--- src/rtl/pipe_pkg.sv ---
// Shared types for the MEM/WB pipeline register.
//   wb_payload_t      : packed write-back payload at the default widths (XLEN=32, RD_W=5)
//   occ_e             : slot occupancy (EMPTY, ONE, FULL)
//   NOP_INSTR_DEFAULT : instruction word shown while the output slot holds a bubble
package pipe_pkg;

  localparam logic [31:0] NOP_INSTR_DEFAULT = 32'h0000_0033;

  typedef enum logic [1:0] {EMPTY, ONE, FULL} occ_e;

  typedef struct packed {
    logic        reg_write;
    logic [1:0]  result_src;
    logic [4:0]  rd;
    logic [31:0] alu_result;
    logic [31:0] pc_plus4;
    logic [31:0] instr;
  } wb_payload_t;

endpackage

--- src/rtl/pipe_slot.sv ---
// One payload storage slot: enable-loaded register with asynchronous active-low reset.
//   clk   : clock
//   n_rst : asynchronous active-low reset, loads RstVal
//   en    : load d on the next rising edge
//   d     : payload in
//   q     : stored payload
module pipe_slot
  import pipe_pkg::*;
#(
  parameter type T      = wb_payload_t,
  parameter T    RstVal = T'('0)
) (
  input  logic clk,
  input  logic n_rst,
  input  logic en,
  input  T     d,
  output T     q
);

  always_ff @(posedge clk or negedge n_rst) begin
    if (!n_rst) begin
      q <= RstVal;
    end else if (en) begin
      q <= d;
    end
  end

endmodule

--- src/rtl/mem_wb_stage.sv ---
// MEM/WB pipeline register with valid/ready handshake on both sides.
// Build option: define MEM_WB_SKID_EN to add a skid slot so that ready_m is a flop output
// independent of ready_w; without it ready_m = ~valid_w | ready_w (single slot, full rate).
// Ports:
//   clk, n_rst            : clock, asynchronous active-low reset
//   flush                 : drop every held and incoming payload this cycle
//   valid_m / ready_m     : M-side handshake
//   *M                    : M-side payload fields
//   valid_w / ready_w     : W-side handshake
//   *W                    : registered payload; RegWriteW=0 and InstrW=NOP_INSTR when !valid_w
module mem_wb_stage
  import pipe_pkg::*;
#(
  parameter int unsigned      XLEN      = 32,
  parameter int unsigned      RD_W      = 5,
  parameter logic [XLEN-1:0]  NOP_INSTR = XLEN'(NOP_INSTR_DEFAULT)
) (
  input  logic            clk,
  input  logic            n_rst,
  input  logic            flush,
  input  logic            valid_m,
  output logic            ready_m,
  input  logic            RegWriteM,
  input  logic [1:0]      ResultSrcM,
  input  logic [RD_W-1:0] RdM,
  input  logic [XLEN-1:0] ALUResultM,
  input  logic [XLEN-1:0] PC_plus4M,
  input  logic [XLEN-1:0] InstrM,
  output logic            valid_w,
  input  logic            ready_w,
  output logic            RegWriteW,
  output logic [1:0]      ResultSrcW,
  output logic [RD_W-1:0] RdW,
  output logic [XLEN-1:0] ALUResultW,
  output logic [XLEN-1:0] PC_plus4W,
  output logic [XLEN-1:0] InstrW
);

  // Same layout as wb_payload_t, sized by this instance's parameters.
  typedef struct packed {
    logic            reg_write;
    logic [1:0]      result_src;
    logic [RD_W-1:0] rd;
    logic [XLEN-1:0] alu_result;
    logic [XLEN-1:0] pc_plus4;
    logic [XLEN-1:0] instr;
  } payload_t;

  localparam payload_t RstPayload = '{
    reg_write:  1'b0,
    result_src: 2'b00,
    rd:         '0,
    alu_result: '0,
    pc_plus4:   '0,
    instr:      NOP_INSTR
  };

  payload_t in_pl, o_d, o_q;
  logic     o_en;
  occ_e     occ_q, occ_d;
  logic     xfer_in, xfer_out;

  assign in_pl = '{
    reg_write:  RegWriteM,
    result_src: ResultSrcM,
    rd:         RdM,
    alu_result: ALUResultM,
    pc_plus4:   PC_plus4M,
    instr:      InstrM
  };

  assign valid_w  = (occ_q != EMPTY);
  // Flush wins over a coincident input: the payload is discarded.
  assign xfer_in  = valid_m & ready_m & ~flush;
  assign xfer_out = valid_w & ready_w;

`ifdef MEM_WB_SKID_EN
  payload_t s_q;
  logic     s_en;
  logic     ready_q;

  always_comb begin
    occ_d = occ_q;
    o_en  = 1'b0;
    o_d   = in_pl;
    s_en  = 1'b0;
    if (flush) begin
      occ_d = EMPTY;
    end else begin
      unique case (occ_q)
        EMPTY: begin
          if (xfer_in) begin
            o_en  = 1'b1;
            occ_d = ONE;
          end
        end
        ONE: begin
          if (xfer_in && xfer_out) begin
            o_en = 1'b1;
          end else if (xfer_in) begin
            // W stalled: park the new payload behind the output slot.
            s_en  = 1'b1;
            occ_d = FULL;
          end else if (xfer_out) begin
            occ_d = EMPTY;
          end
        end
        FULL: begin
          if (xfer_out) begin
            o_en  = 1'b1;
            o_d   = s_q;
            occ_d = ONE;
          end
        end
        default: occ_d = EMPTY;
      endcase
    end
  end

  pipe_slot #(
    .T      (payload_t),
    .RstVal (RstPayload)
  ) u_slot_s (
    .clk   (clk),
    .n_rst (n_rst),
    .en    (s_en),
    .d     (in_pl),
    .q     (s_q)
  );

  // Registered ready: low only while both slots are occupied.
  always_ff @(posedge clk or negedge n_rst) begin
    if (!n_rst) begin
      ready_q <= 1'b0;
    end else begin
      ready_q <= (occ_d != FULL);
    end
  end

  // ready_q is only low in FULL, where valid_w is high, so this raises ready during a flush
  // without opening it during reset.
  assign ready_m = ready_q | (flush & valid_w);
`else
  logic alive_q;

  always_comb begin
    occ_d = occ_q;
    o_d   = in_pl;
    o_en  = xfer_in;
    if (flush) begin
      occ_d = EMPTY;
    end else if (xfer_in) begin
      occ_d = ONE;
    end else if (xfer_out) begin
      occ_d = EMPTY;
    end
  end

  // Holds ready low until the first edge after reset release.
  always_ff @(posedge clk or negedge n_rst) begin
    if (!n_rst) begin
      alive_q <= 1'b0;
    end else begin
      alive_q <= 1'b1;
    end
  end

  assign ready_m = alive_q & (~valid_w | ready_w | flush);
`endif

  always_ff @(posedge clk or negedge n_rst) begin
    if (!n_rst) begin
      occ_q <= EMPTY;
    end else begin
      occ_q <= occ_d;
    end
  end

  pipe_slot #(
    .T      (payload_t),
    .RstVal (RstPayload)
  ) u_slot_o (
    .clk   (clk),
    .n_rst (n_rst),
    .en    (o_en),
    .d     (o_d),
    .q     (o_q)
  );

  assign RegWriteW  = o_q.reg_write & valid_w;
  assign ResultSrcW = o_q.result_src;
  assign RdW        = o_q.rd;
  assign ALUResultW = o_q.alu_result;
  assign PC_plus4W  = o_q.pc_plus4;
  assign InstrW     = valid_w ? o_q.instr : NOP_INSTR;

endmodule

--- config.mk ---
export PLATFORM = ihp-sg13g2
export DESIGN_NAME = mem_wb_stage
export DESIGN_NICKNAME = d
export VERILOG_FILES = /design/src/rtl/pipe_pkg.sv /design/src/rtl/pipe_slot.sv /design/src/rtl/mem_wb_stage.sv
export SDC_FILE = /design/constraint.sdc
export NUM_CORES = 1
export LEC_CHECK = 0
export BUFFER_PORTS_ARGS = -buffer_cell sg13g2_buf_2
export CORE_MARGIN = 20
export CORE_UTILIZATION = 35
export CTS_BUF_LIST = sg13g2_buf_16
export DETAILED_ROUTE_END_ITERATION = 10
export GPL_TIMING_DRIVEN = 0
export PLACE_DENSITY = 0.7
export SETUP_SLACK_MARGIN = 0.05
export SLEW_MARGIN = 5
export SYNTH_ARGS = -nofsm -noshare
export SYNTH_HDL_FRONTEND = slang
export SYNTH_SLANG_ARGS = --single-unit
--- constraint.sdc ---
create_clock -name clk -period 1.5 [get_ports clk]
set_input_delay 0 -clock clk [delete_from_list [all_inputs] [get_ports clk]]
set_output_delay 0 -clock clk [all_outputs]
set_load 0.01 [all_outputs]
# Word-level counts from Yosys, hierarchy flattened
# Index checks and enable logic that the tools add are counted.
dict set report totals {
  input_bits 109
  regBits 107
  word_cells 23
  output_inout_bits 106
}
dict set report op_classes {
  muxes 4
  reduce_logical 2
  n_bitwise 9
}
# operator count
set ops {}
lappend ops {{$mux W32} 1}
lappend ops {{$mux W2} 3}
lappend ops {{$and A1 B1 Y1} 5}
lappend ops {{$reduce_bool A3 Y1} 1}
lappend ops {{$not A1 Y1} 2}
lappend ops {{$or A1 B1 Y1} 2}
lappend ops {{$reduce_bool A2 Y1} 1}

# Depth between registers and ports, before layout
# Gate-level depths: netlist of run 1.
dict set report depth {
  word_depth 9
  ltp_mapped 7
  mapped_depth_nobuf 3
}

# Modules after synthesis
# Synthesis of run 1 repeated with hierarchy kept, for this count alone.
dict set report unflattened {
  hier_cells 276
  area_unflattened_um2 7936.2
}
# module area_per_inst_um2 instances seq_area_each_um2 cells_per_inst
set by_module_without_submodules {}
lappend by_module_without_submodules {pipe_slot 7381.0 1 5094.8 228}
lappend by_module_without_submodules {mem_wb_stage 555.2 1 98.0 48}

# Worst setup path after synthesis of run 1
# No wires, ideal clock.
dict set report synth_timing {
  kind {flip-flop to flip-flop}
  from {reg occ_q[0]}
  to {reg u_slot_o.q[0] in the netlist's numbering}
  path_buffers 4
  setup_time_ns 0.122
  path_stages_with_launch 8
  period_less_slack_ns 1.006
  t_arrival_ns 0.884
  slack_ns 0.494
  t_required_ns 1.378
  path_cell_list {dfrbpq_1 > buf_8 > nor2b_1 > nor3_2 > buf_8 > buf_16 > buf_16 > mux2_1}
}
dict set report synth_via {
  elab_chain_cells 7
}
# element line
set synth_lines {}
lappend synth_lines {{from (decl)} mem_wb_stage.sv:60} ;# occ_e occ_q, occ_d;
lappend synth_lines {{from (signal assigned)} mem_wb_stage.sv:173} ;# occ_q <= EMPTY;
lappend synth_lines {{from (signal assigned)} mem_wb_stage.sv:175} ;# occ_q <= occ_d;
lappend synth_lines {{$reduce_bool A2 Y1} mem_wb_stage.sv:72} ;# assign valid_w = (occ_q != EMPTY);
lappend synth_lines {{$not A1 Y1} mem_wb_stage.sv:168} ;# assign ready_m = alive_q & (~valid_w | ready_w | flush);
lappend synth_lines {{$or A1 B1 Y1 (2 in series)} mem_wb_stage.sv:168}
lappend synth_lines {{$and A1 B1 Y1} mem_wb_stage.sv:168}
lappend synth_lines {{$and A1 B1 Y1 (2 in series)} mem_wb_stage.sv:74} ;# assign xfer_in = valid_m & ready_m & ~flush;
lappend synth_lines {{to (signal assigned)} pipe_slot.sv:22} ;# q <= RstVal;
lappend synth_lines {{to (decl)} pipe_slot.sv:17} ;# output T q
# No other way between the ends.
# A chain may end at the register's enable or synchronous reset.

# Final worst setup path of run 1
dict set report layout_timing {
  from {reg occ_q[0]}
  to {reg u_slot_o.q[19] in the netlist's numbering}
}
# Same word-level chain as after synthesis.

==> impl_metrics.py, run 1 <==
metrics = {
    "power_and_ir_drop": {
        "p_leak_uw": 0.789,
        "power_uw": 8530,
        "switching_power_uw": 1500,
        "power_density_nw_per_um2": 647,
        "internal-power_uw": 7030,
        "p_clk_share_pct": 28.8,
        "swShare_pct": 17.6,
        "p_seq_share_pct": 54.8,
        "ir_drop_mv": 9.38,
        "power_frac_comb_pct": 16.4,
    },
    "placed_design": {
        "portBuffers": 214,
        "place_area_um2": 10600,
        "dp_worst_setup_slack_ns": -0.347,
        "place.gp.congestion": 0.605,
        "dp_hpwl_mm": 15.5,
    },
    "yosys": {
        "yosysMostFrequentCell": "dfrbpq_1",
        "ys.flop_type": "dfrbpq_1",
        "synth_cell_type_count": 14,
        "synth_area_leader_cell": "dfrbpq_1",
        "yosys_warnings": 1,
        "synth_seq_cells": 106,
        "yosysTopAreaCellShare_pct": 61.4,
        "yosysSeqAreaShare_pct": 61.4,
        "synth_fp_nets": 451,
        "synth_area_leaders": "dfrbpq_1 (61%), mux2_1 (22%), buf_1 (6.3%)",
        "netlist_instances": 342,
        "syn_area_um2": 8460,
        "avgSynthCellArea_um2": 24.7,
        "synth_common_cells": "dfrbpq_1 (106), mux2_1 (104), buf_1 (74)",
    },
    "global_routing": {
        "grt_usage_pct": 7.57,
        "grt_pass1_vias": 4019,
        "antenna_found_initial": 0,
        "grt_pass1_wl_mm": 31.7,
        "grt_max_degree": 17,
        "overflow": 0,
    },
    "finish": {
        "finalInstanceArea_um2": 13200,
        "multiInputGateArea_um2": 2240,
        "final_nets": 821,
        "fillers": 1148,
        "area_delta_synth_final_pct": 55.9,
        "num_antenna_cells": 0,
        "drive_gt1_share_pct": 35.1,
        "seq_area_um2": 5190,
    },
    "drt": {
        "dr_total_vias": 3622,
        "vias_per_cell": 5.06,
        "drc": 0,
        "drt_iter0_drc": 151,
        "wl_per_cell_um": 30.2,
        "first_pass_iters": 4,
        "drtAntennaViolNets": 0,
        "wl_mm": 21.6,
    },
    "floorplan": {
        "ioPinCount": 215,
        "die-area_um2": 38200,
        "fp.dieH_um": 195,
        "core-area_um2": 23400,
        "num_rows": 40,
        "die_w_um": 195,
        "tapCellCount": 0,
        "start_util_pct": 36.1,
    },
    "clock_tree": {
        "cts_tree": "built",
        "path_clk_slew_ns": 0.03,
        "htree_levels": 4,
        "cts_setup_buffers": 0,
        "cts_root_buffer": "buf_16",
        "cts.sinks": 106,
        "clk_latency_ns": 0.22,
        "cts_buffers": 17,
        "cts_buffer_depth": 2,
    },
    "timing": {
        "tightest_slew_ns": 0.267,
        "fin_crit_ns": 1.32,
        "skew_ns": 0.00223,
        "timing.final.crit_share_pct": 88.0,
        "hold_viol": 0,
        "post-route-worst-setup-slack_ns": 0.180,
        "clock.fmax_ghz": 0.758,
        "setup_viol": 0,
        "rsz0062_at_grt": "false",
        "max_slew_margin_pct": 89.3,
        "finalMaxSlewViolations": 0,
        "drv_fanout": 1,
    },
    "critical_path": {
        "cp_data_required_time_ns": 1.59,
        "critPathTopFamily": "buffers and inverters",
        "worstPathBufferInverterCount": 6,
        "cpPeakStageDelay_ns": 0.20,
        "end_kind": "flop",
        "crit_path_cell_trace": "buf_8 > nor2b_1 > nor3_2 > buf_8 > buf_16 > buf_8 > buf_16 > buf_2 > mux2_1",
        "crit_top_cell": "buf_8",
        "cp-startpoint": "occ_q[0]",
        "critPathMaxFanout": 8,
        "worstSetupPathType": "reg2reg",
        "worstPathArrival_ns": 1.41,
        "cpMaxStageDelayCell": "mux2_1",
        "cp-start-kind": "flop",
        "crit-reg2reg-launch": "occ_q[0]",
    },
    "outcome": {
        "violations": "max-fanout violations",
        "status": "finished with violations",
    },
    "worst_hold_path": {
        "hp-class": "in2async",
    },
    "run": {
        "maxCapViolCount": 0,
    },
}
-- cells by family after synthesis --
family,synth area share (%)
flip-flops,61.4
AND/OR/NAND/NOR,3.95
AO/OA/AOI/OAI,0.214
other,0.0858
buffers and inverters,12.1
multiplexers,22.3
-- through the flow --
step	util (%)	TNS (ns)	instances	hold slack [ns]
floorplan	-	0	342	0.0527
global placement	44.4	-0.995	556	0.135
detailed placement	45.3	-13.75	587	0.141
finish	56.3	0	716	0.115
global route	56.3	0	716	0.148
CTS	56.2	0	716	0.126
-- registers in the layout, summed over array words and instances (netlist names) --
register,cells
u_slot_o.q,104
alive_q,1
occ_q,1
-- cell usage in the layout, fill, tap and decap left out --
master and n:
a21oi_1 1, and2_1 29, buf_1 99, buf_16 24, buf_2 219, buf_8 7
dfrbpq_1 106, dlygate4sd3_1 106, inv_1 11, mux2_1 104, nand2_1 5, nand2b_1 1
nor2b_1 1, nor3_2 1, o21ai_1 1, tiehi 1
-- repair_timing --
action,in CTS,in global routing
pin swaps,0,0
hold buffers,106,0
setup endpoints to repair,53,40
gates resized for setup,7,1
hold endpoints to repair,105,0
-- power by group through the flow --
stage | Clock [uW] | Sequential (uW) | Combinational (uW)
finish | 2460 | 4680 | 1400
global route | 2580 | 4720 | 1510
CTS | 2500 | 4670 | 1390
detailed placement | 0 | 4690 | 1220
global placement | 0 | 4690 | 1170
floorplan | 0 | 4630 | 661
-- layer usage --
| layer | wire [um] | GRT usage [%] | vias to the layer above |
|---|---|---|---|
| Metal5 | 0 | 0 | - |
| Metal4 | 208 | 0.104 | 0 |
| Metal2 | 12400 | 19.7 | 1685 |
| Metal1 | - | - | 1901 |
| Metal3 | 8990 | 11.4 | 36 |
-- worst paths after layout --
path,cells past startpoint,slack [ns],to
max in group asynchronous,5,0.40,u_slot_o.q[8]
min,2,0.11,u_slot_o.q[21]
min reg2reg,1,0.31,u_slot_o.q[102]
max reg2reg,9,0.18,u_slot_o.q[19]
min in group clk,6,0.25,u_slot_o.q[83]
max,9,0.18,u_slot_o.q[19]
-- layout make-up --
class                   instances  area share [%]
clock inverters                 6           0.248
plain buffers                  87            7.55
multi-input cells             143            17.0
flip-flops and latches        106            39.4
clock buffers                  17            5.85
inverters                       5           0.206
repair buffers                351            29.7
tie cells                       1          0.0550
Power figures use the tool's default switching activity.
==> run 2: changes to the inputs <==
- BUFFER_PORTS_ARGS: -buffer_cell sg13g2_buf_2 -> not set
- DONT_BUFFER_PORTS: not set -> 1
- PLACE_DENSITY: 0.7 -> 0.6
==> run 2 against run 1 <==
Effect of this change:
- the run still ends with max-fanout violations unresolved
- worst setup slack got worse by 0.025 ns
- critical path depth unchanged
- flip-flop and latch count unchanged
- final area decreased by 15%
- sequential power about the same
- sequential share of layout area increased by 6.8 points
- critical path type unchanged
- critical endpoint is now u_slot_o.q[51]
==> impl_metrics.py, run 2 (synthesis gave the netlist of run 1 again) <==
metrics = {
    "outcome": {
        "status": "finished with violations",
        "violations": "max-fanout violations",
    },
    "clock_tree": {
        "clk_latency_ns": 0.23,
        "cts_setup_buffers": 0,
        "cts_tree": "built",
        "cts_buffer_depth": 2,
        "cts_buffers": 17,
        "cts_root_buffer": "buf_16",
        "htree_levels": 4,
        "cts.sinks": 106,
        "path_clk_slew_ns": 0.03,
    },
    "critical_path": {
        "end_kind": "flop",
        "cp_data_required_time_ns": 1.59,
        "crit_path_cell_trace": "buf_8 > nor2b_1 > nor3_2 > buf_8 > buf_16 > buf_8 > buf_16 > buf_2 > mux2_1",
        "critPathMaxFanout": 8,
        "worstPathArrival_ns": 1.44,
        "worstSetupPathType": "reg2reg",
        "cpPeakStageDelay_ns": 0.22,
        "cpMaxStageDelayCell": "dfrbpq_1",
        "cp-start-kind": "flop",
        "crit_top_cell": "buf_8",
    },
    "finish": {
        "layout_commonest_cell": "dlygate4sd3_1",
        "num_antenna_cells": 0,
        "largest_reg_flops": 104,
        "largestRegisters": "u_slot_o.q: 104 flops, alive_q: 1 flops, occ_q: 1 flops",
        "final_nets": 593,
        "area_delta_synth_final_pct": 32.8,
        "seq_area_um2": 5190,
        "regMostFlops": "u_slot_o.q",
        "drive_gt1_share_pct": 7.79,
        "final_core_util_pct": 47.9,
        "fillers": 1205,
        "multiInputGateArea_um2": 2240,
        "layout_common_cells": "dlygate4sd3_1 (107), dfrbpq_1 (106), mux2_1 (104)",
    },
    "timing": {
        "timing.final.crit_share_pct": 89.7,
        "skew_ns": 0.0173,
        "clock.fmax_ghz": 0.743,
        "rsz0062_at_grt": "false",
        "post-route-worst-setup-slack_ns": 0.155,
        "drv_fanout": 4,
        "finalMaxSlewViolations": 0,
        "max_slew_margin_pct": 77.7,
        "tightest_slew_ns": 0.560,
        "hold_slack_ns": 0.00910,
        "fin_crit_ns": 1.35,
        "hold_viol": 0,
        "setup_viol": 0,
    },
    "power_and_ir_drop": {
        "power_density_nw_per_um2": 727,
        "ir_drop_mv": 5.93,
        "p_leak_uw": 0.892,
    },
    "floorplan": {
        "ioPinCount": 215,
        "die-area_um2": 38200,
        "fp.dieH_um": 195,
        "start_util_pct": 36.1,
        "core-area_um2": 23400,
        "tapCellCount": 0,
        "die_w_um": 195,
        "num_rows": 40,
    },
    "worst_hold_path": {
        "hp-class": "in2async",
    },
    "drt": {
        "wl_mm": 18.9,
        "drt_iter0_drc": 125,
        "dr_wl_metal3_mm": 8.60,
        "wl_metal2_mm": 10.0,
        "vias_per_cell": 5.66,
        "first_pass_iters": 4,
        "drtAntennaViolNets": 0,
        "drc": 0,
        "wl_per_cell_um": 38.8,
        "dr_total_vias": 2762,
        "dr_wl_metal4_um": 304,
    },
    "placed_design": {
        "place.gp.congestion": 0.623,
        "dp_worst_setup_slack_ns": -0.322,
        "portBuffers": 0,
        "dp_hpwl_mm": 12.8,
    },
    "global_routing": {
        "grt_pass1_vias": 3110,
        "overflow": 0,
        "grt_usage_pct": 6.52,
        "antenna_found_initial": 0,
        "grt_pass1_wl_mm": 26.6,
        "grt_max_degree": 107,
    },
    "run": {
        "maxCapViolCount": 0,
    },
}
[run 2: changes by cell type in the layout (fill, tap and decap cells not counted)]
cell / change
buf_16: +2
buf_1: -16
buf_4: +1
buf_2: -216
dlygate4sd3_1: +1
[run 2: final cells by class]
class	instances	share of cell area (%)
Buffer	87	8.87
Clock buffer	17	6.86
Clock inverter	6	0.291
Inverter	5	0.242
Multi-Input combinational cell	143	19.9
Sequential cell	106	46.2
Tie cell	1	0.0646
Timing Repair Buffer	123	17.5
[run 2: worst max-delay path, delay by kind of cell, from the launching register on]
family,cells,cell delay [ns]
flops,1,0.22
simple gates,2,0.19
mux,1,0.19
buf+inv,6,0.63
[run 2: routing by layer]
layer	GRT usage (%)	vias up	share of wire, %
Metal5	0	-	0
Metal4	0.289	0	1.6
Metal3	10.4	30	45
Metal2	16.0	1289	53
Metal1	-	1443	-
[run 2: path summary, 6_finish.rpt]
kind                            slack (ns)  cells past startpoint              to           from
worst max-delay path                  0.15                      9  u_slot_o.q[51]       occ_q[0]
worst min-delay path                 0.009                      1  u_slot_o.q[24]          n_rst
worst max register to register        0.15                      9  u_slot_o.q[51]       occ_q[0]
worst min register to register        0.31                      1   u_slot_o.q[9]  u_slot_o.q[9]
max in group asynchronous             0.69                      1  u_slot_o.q[48]          n_rst
min in group clk                      0.12                      4  u_slot_o.q[66]          flush
[run 2: power breakdown]
part | switching [uW] | total, uW | internal, uW
logic | 414 | 1030 | 613
registers | 171 | 4670 | 4500
clock network | 827 | 2470 | 1650
total | 1410 | 8170 | 6760
[run 2: metrics by stage]
step	power, uW	setup TNS, ns	cells	cell area (um^2)
detailed placement	5480	-9.51	356	8560
CTS	8160	0	480	11000
global placement	5470	0	342	8460
finish	8170	0	488	11200
floorplan	5290	0	342	8460
global route	8460	0	488	11200
[run 2: timing repair]
action                     in CTS  in global routing
pin swaps                       0                  0
resized for setup               6                  2
hold endpoints to repair      203                 57
setup endpoints to repair      40                 24
hold buffers                  101                  8
==> run 3: changes to the inputs <==
- CORE_MARGIN: 20 -> 18
- RECOVER_POWER: not set -> 50
==> run 3 against run 2 <==
Effect of this change:
- highest routed layer unchanged
- utilization shrank 0.45 points
- final area down 0.94%
- largest cell class unchanged
- via count up 1.6%
- the run still ends with max-fanout violations unresolved
- first-iteration DRC count is 6.4% lower
==> impl_metrics.py, run 3 (synthesis gave the netlist of run 1 again) <==
metrics = {
    "finish": {
        "num_antenna_cells": 0,
        "largestRegisters": "u_slot_o.q: 104 flops, alive_q: 1 flops, occ_q: 1 flops",
        "final_nets": 593,
        "area_delta_synth_final_pct": 31.5,
        "regMostFlops": "u_slot_o.q",
        "layout_commonest_cell": "dlygate4sd3_1",
        "layout_common_cells": "dlygate4sd3_1 (108), dfrbpq_1 (105), mux2_1 (104)",
        "largest_reg_flops": 104,
        "drive_gt1_share_pct": 7.38,
    },
    "critical_path": {
        "r2r_slack_ns": 0.17,
        "cp_data_required_time_ns": 1.59,
        "worstPathArrival_ns": 1.42,
        "critPathMaxFanout": 8,
        "cp-start-kind": "flop",
        "end_kind": "flop",
        "crit-reg2reg-launch": "occ_q[0]",
        "r2r_end": "u_slot_o.q[17]",
        "worstSetupPathType": "reg2reg",
        "r2r_cells": 9,
    },
    "floorplan": {
        "start_util_pct": 36.1,
        "core-area_um2": 23400,
        "tapCellCount": 0,
        "die_w_um": 191,
        "die-area_um2": 36700,
        "fp.dieH_um": 191,
        "num_rows": 40,
        "ioPinCount": 215,
    },
    "global_routing": {
        "antenna_found_initial": 0,
        "grt_max_degree": 107,
        "grt_pass1_wl_mm": 25.1,
        "grt_usage_pct": 6.27,
        "overflow": 0,
        "grt_pass1_vias": 3164,
    },
    "drt": {
        "first_pass_iters": 4,
        "drtAntennaViolNets": 0,
        "drc": 0,
        "drt_iter0_drc": 117,
        "vias_per_cell": 5.75,
        "dr_total_vias": 2805,
        "wl_mm": 18.1,
        "wl_per_cell_um": 37.0,
    },
    "power_and_ir_drop": {
        "power_density_nw_per_um2": 732,
        "internal-power_uw": 6740,
        "p_clk_share_pct": 30.3,
        "power_uw": 8150,
        "switching_power_uw": 1400,
        "power_frac_comb_pct": 12.4,
        "swShare_pct": 17.2,
        "p_seq_share_pct": 57.3,
        "p_leak_uw": 0.891,
        "ir_drop_mv": 7.34,
    },
    "worst_hold_path": {
        "hp-class": "in2reg",
        "worstHoldStart": "flush",
        "min_to": "u_slot_o.q[96]",
        "min_path_cells": 4,
    },
    "clock_tree": {
        "clk_latency_ns": 0.23,
        "cts_buffers": 17,
        "cts_buffer_depth": 2,
        "cts_setup_buffers": 0,
        "path_clk_slew_ns": 0.03,
        "htree_levels": 4,
        "cts_tree": "built",
        "cts_root_buffer": "buf_16",
        "cts.sinks": 106,
    },
    "placed_design": {
        "dp_hpwl_mm": 12.5,
        "place.gp.congestion": 0.552,
        "portBuffers": 0,
    },
    "timing": {
        "timing.final.crit_share_pct": 88.8,
        "max_slew_margin_pct": 74.3,
        "drv_fanout": 4,
        "fin_crit_ns": 1.33,
        "hold_viol": 0,
        "tightest_slew_ns": 0.645,
        "rsz0062_at_grt": "false",
        "skew_ns": 0.0170,
        "finalMaxSlewViolations": 0,
        "setup_viol": 0,
        "finalSetupTns_ns": 0,
        "clock.fmax_ghz": 0.751,
    },
    "run": {
        "maxCapViolCount": 0,
    },
    "outcome": {
        "status": "finished with violations",
        "violations": "max-fanout violations",
    },
}
==> run 3: cell types whose count changed in the layout (fill, tap and decap cells not counted) <==
cell	before	now
dfrbpq_1	106	105
buf_8	7	4
buf_16	26	24
buf_1	83	85
buf_2	3	4
buf_4	1	2
dlygate4sd3_1	107	108
dfrbpq_2	0	1
==> run 3: area by class of cell <==
class	count	area [um^2]
multi-input cells	143	2240
tie cells	1	7.26
flip-flops and latches	106	5190
inverters	5	27.2
repair buffers	123	1910
fillers	1225	12300
plain buffers	87	947
clock buffers	17	771
clock inverters	6	32.7
==> run 3: how the worst max path moves through the flow <==
stage	slack, ns	cells past startpoint	from	to
floorplan	0.49	7	occ_q[0]	u_slot_o.q[0]
global placement	0.36	7	occ_q[0]	u_slot_o.q[51]
detailed placement	-0.46	9	occ_q[0]	u_slot_o.q[54]
CTS	0.08	9	occ_q[0]	u_slot_o.q[49]
global route	0.06	2	n_rst	u_slot_o.q[22]
finish	0.17	9	occ_q[0]	u_slot_o.q[17]
==> run 3: timing repair <==
item	4_1_cts	5_1_grt
cloned	0	0
pin swaps	0	0
resized for setup	8	2
hold buffers	101	8
endpoints found under the setup margin	53	6
hold endpoints to repair	170	74
==> run 3: power by group through the flow <==
stage	logic, uW	registers, uW	clock network (uW)
floorplan	661	4630	0
global placement	783	4680	0
detailed placement	797	4680	0
CTS	965	4670	2510
global route	1080	4710	2600
finish	1010	4670	2470
==> run 3: worst max-delay path, stage by stage (launching register included) <==
cell,delay (ns)
dfrbpq_2,0.22
buf_8,0.10
nor2b_1,0.08
nor3_2,0.11
buf_8,0.11
buf_16,0.07
buf_8,0.10
buf_16,0.09
buf_2,0.14
mux2_1,0.19
==> run 3: through the flow <==
step | hold WS, ns | setup slack, ns | util [%] | std cells | instance area, um^2
floorplan | 0.0527 | 0.494 | - | 342 | 8460
global route | 0.0572 | 0.0626 | 47.5 | 488 | 11100
CTS | -0.0958 | 0.0763 | 47.1 | 480 | 11000
global placement | 0.0603 | 0.357 | 36.1 | 342 | 8460
detailed placement | 0.0610 | -0.457 | 36.5 | 356 | 8560
finish | 0.107 | 0.168 | 47.5 | 488 | 11100
==> run 3: layer usage <==
layer   wire, um  global-route usage (%)  vias to the layer above  share of wire, %
Metal2      9380                    15.0                     1339                52
Metal4       171                   0.146                        0              0.95
Metal3      8510                    10.4                       22                47
Metal1         -                       -                     1444                 -
Metal5         0                       0                        -                 0
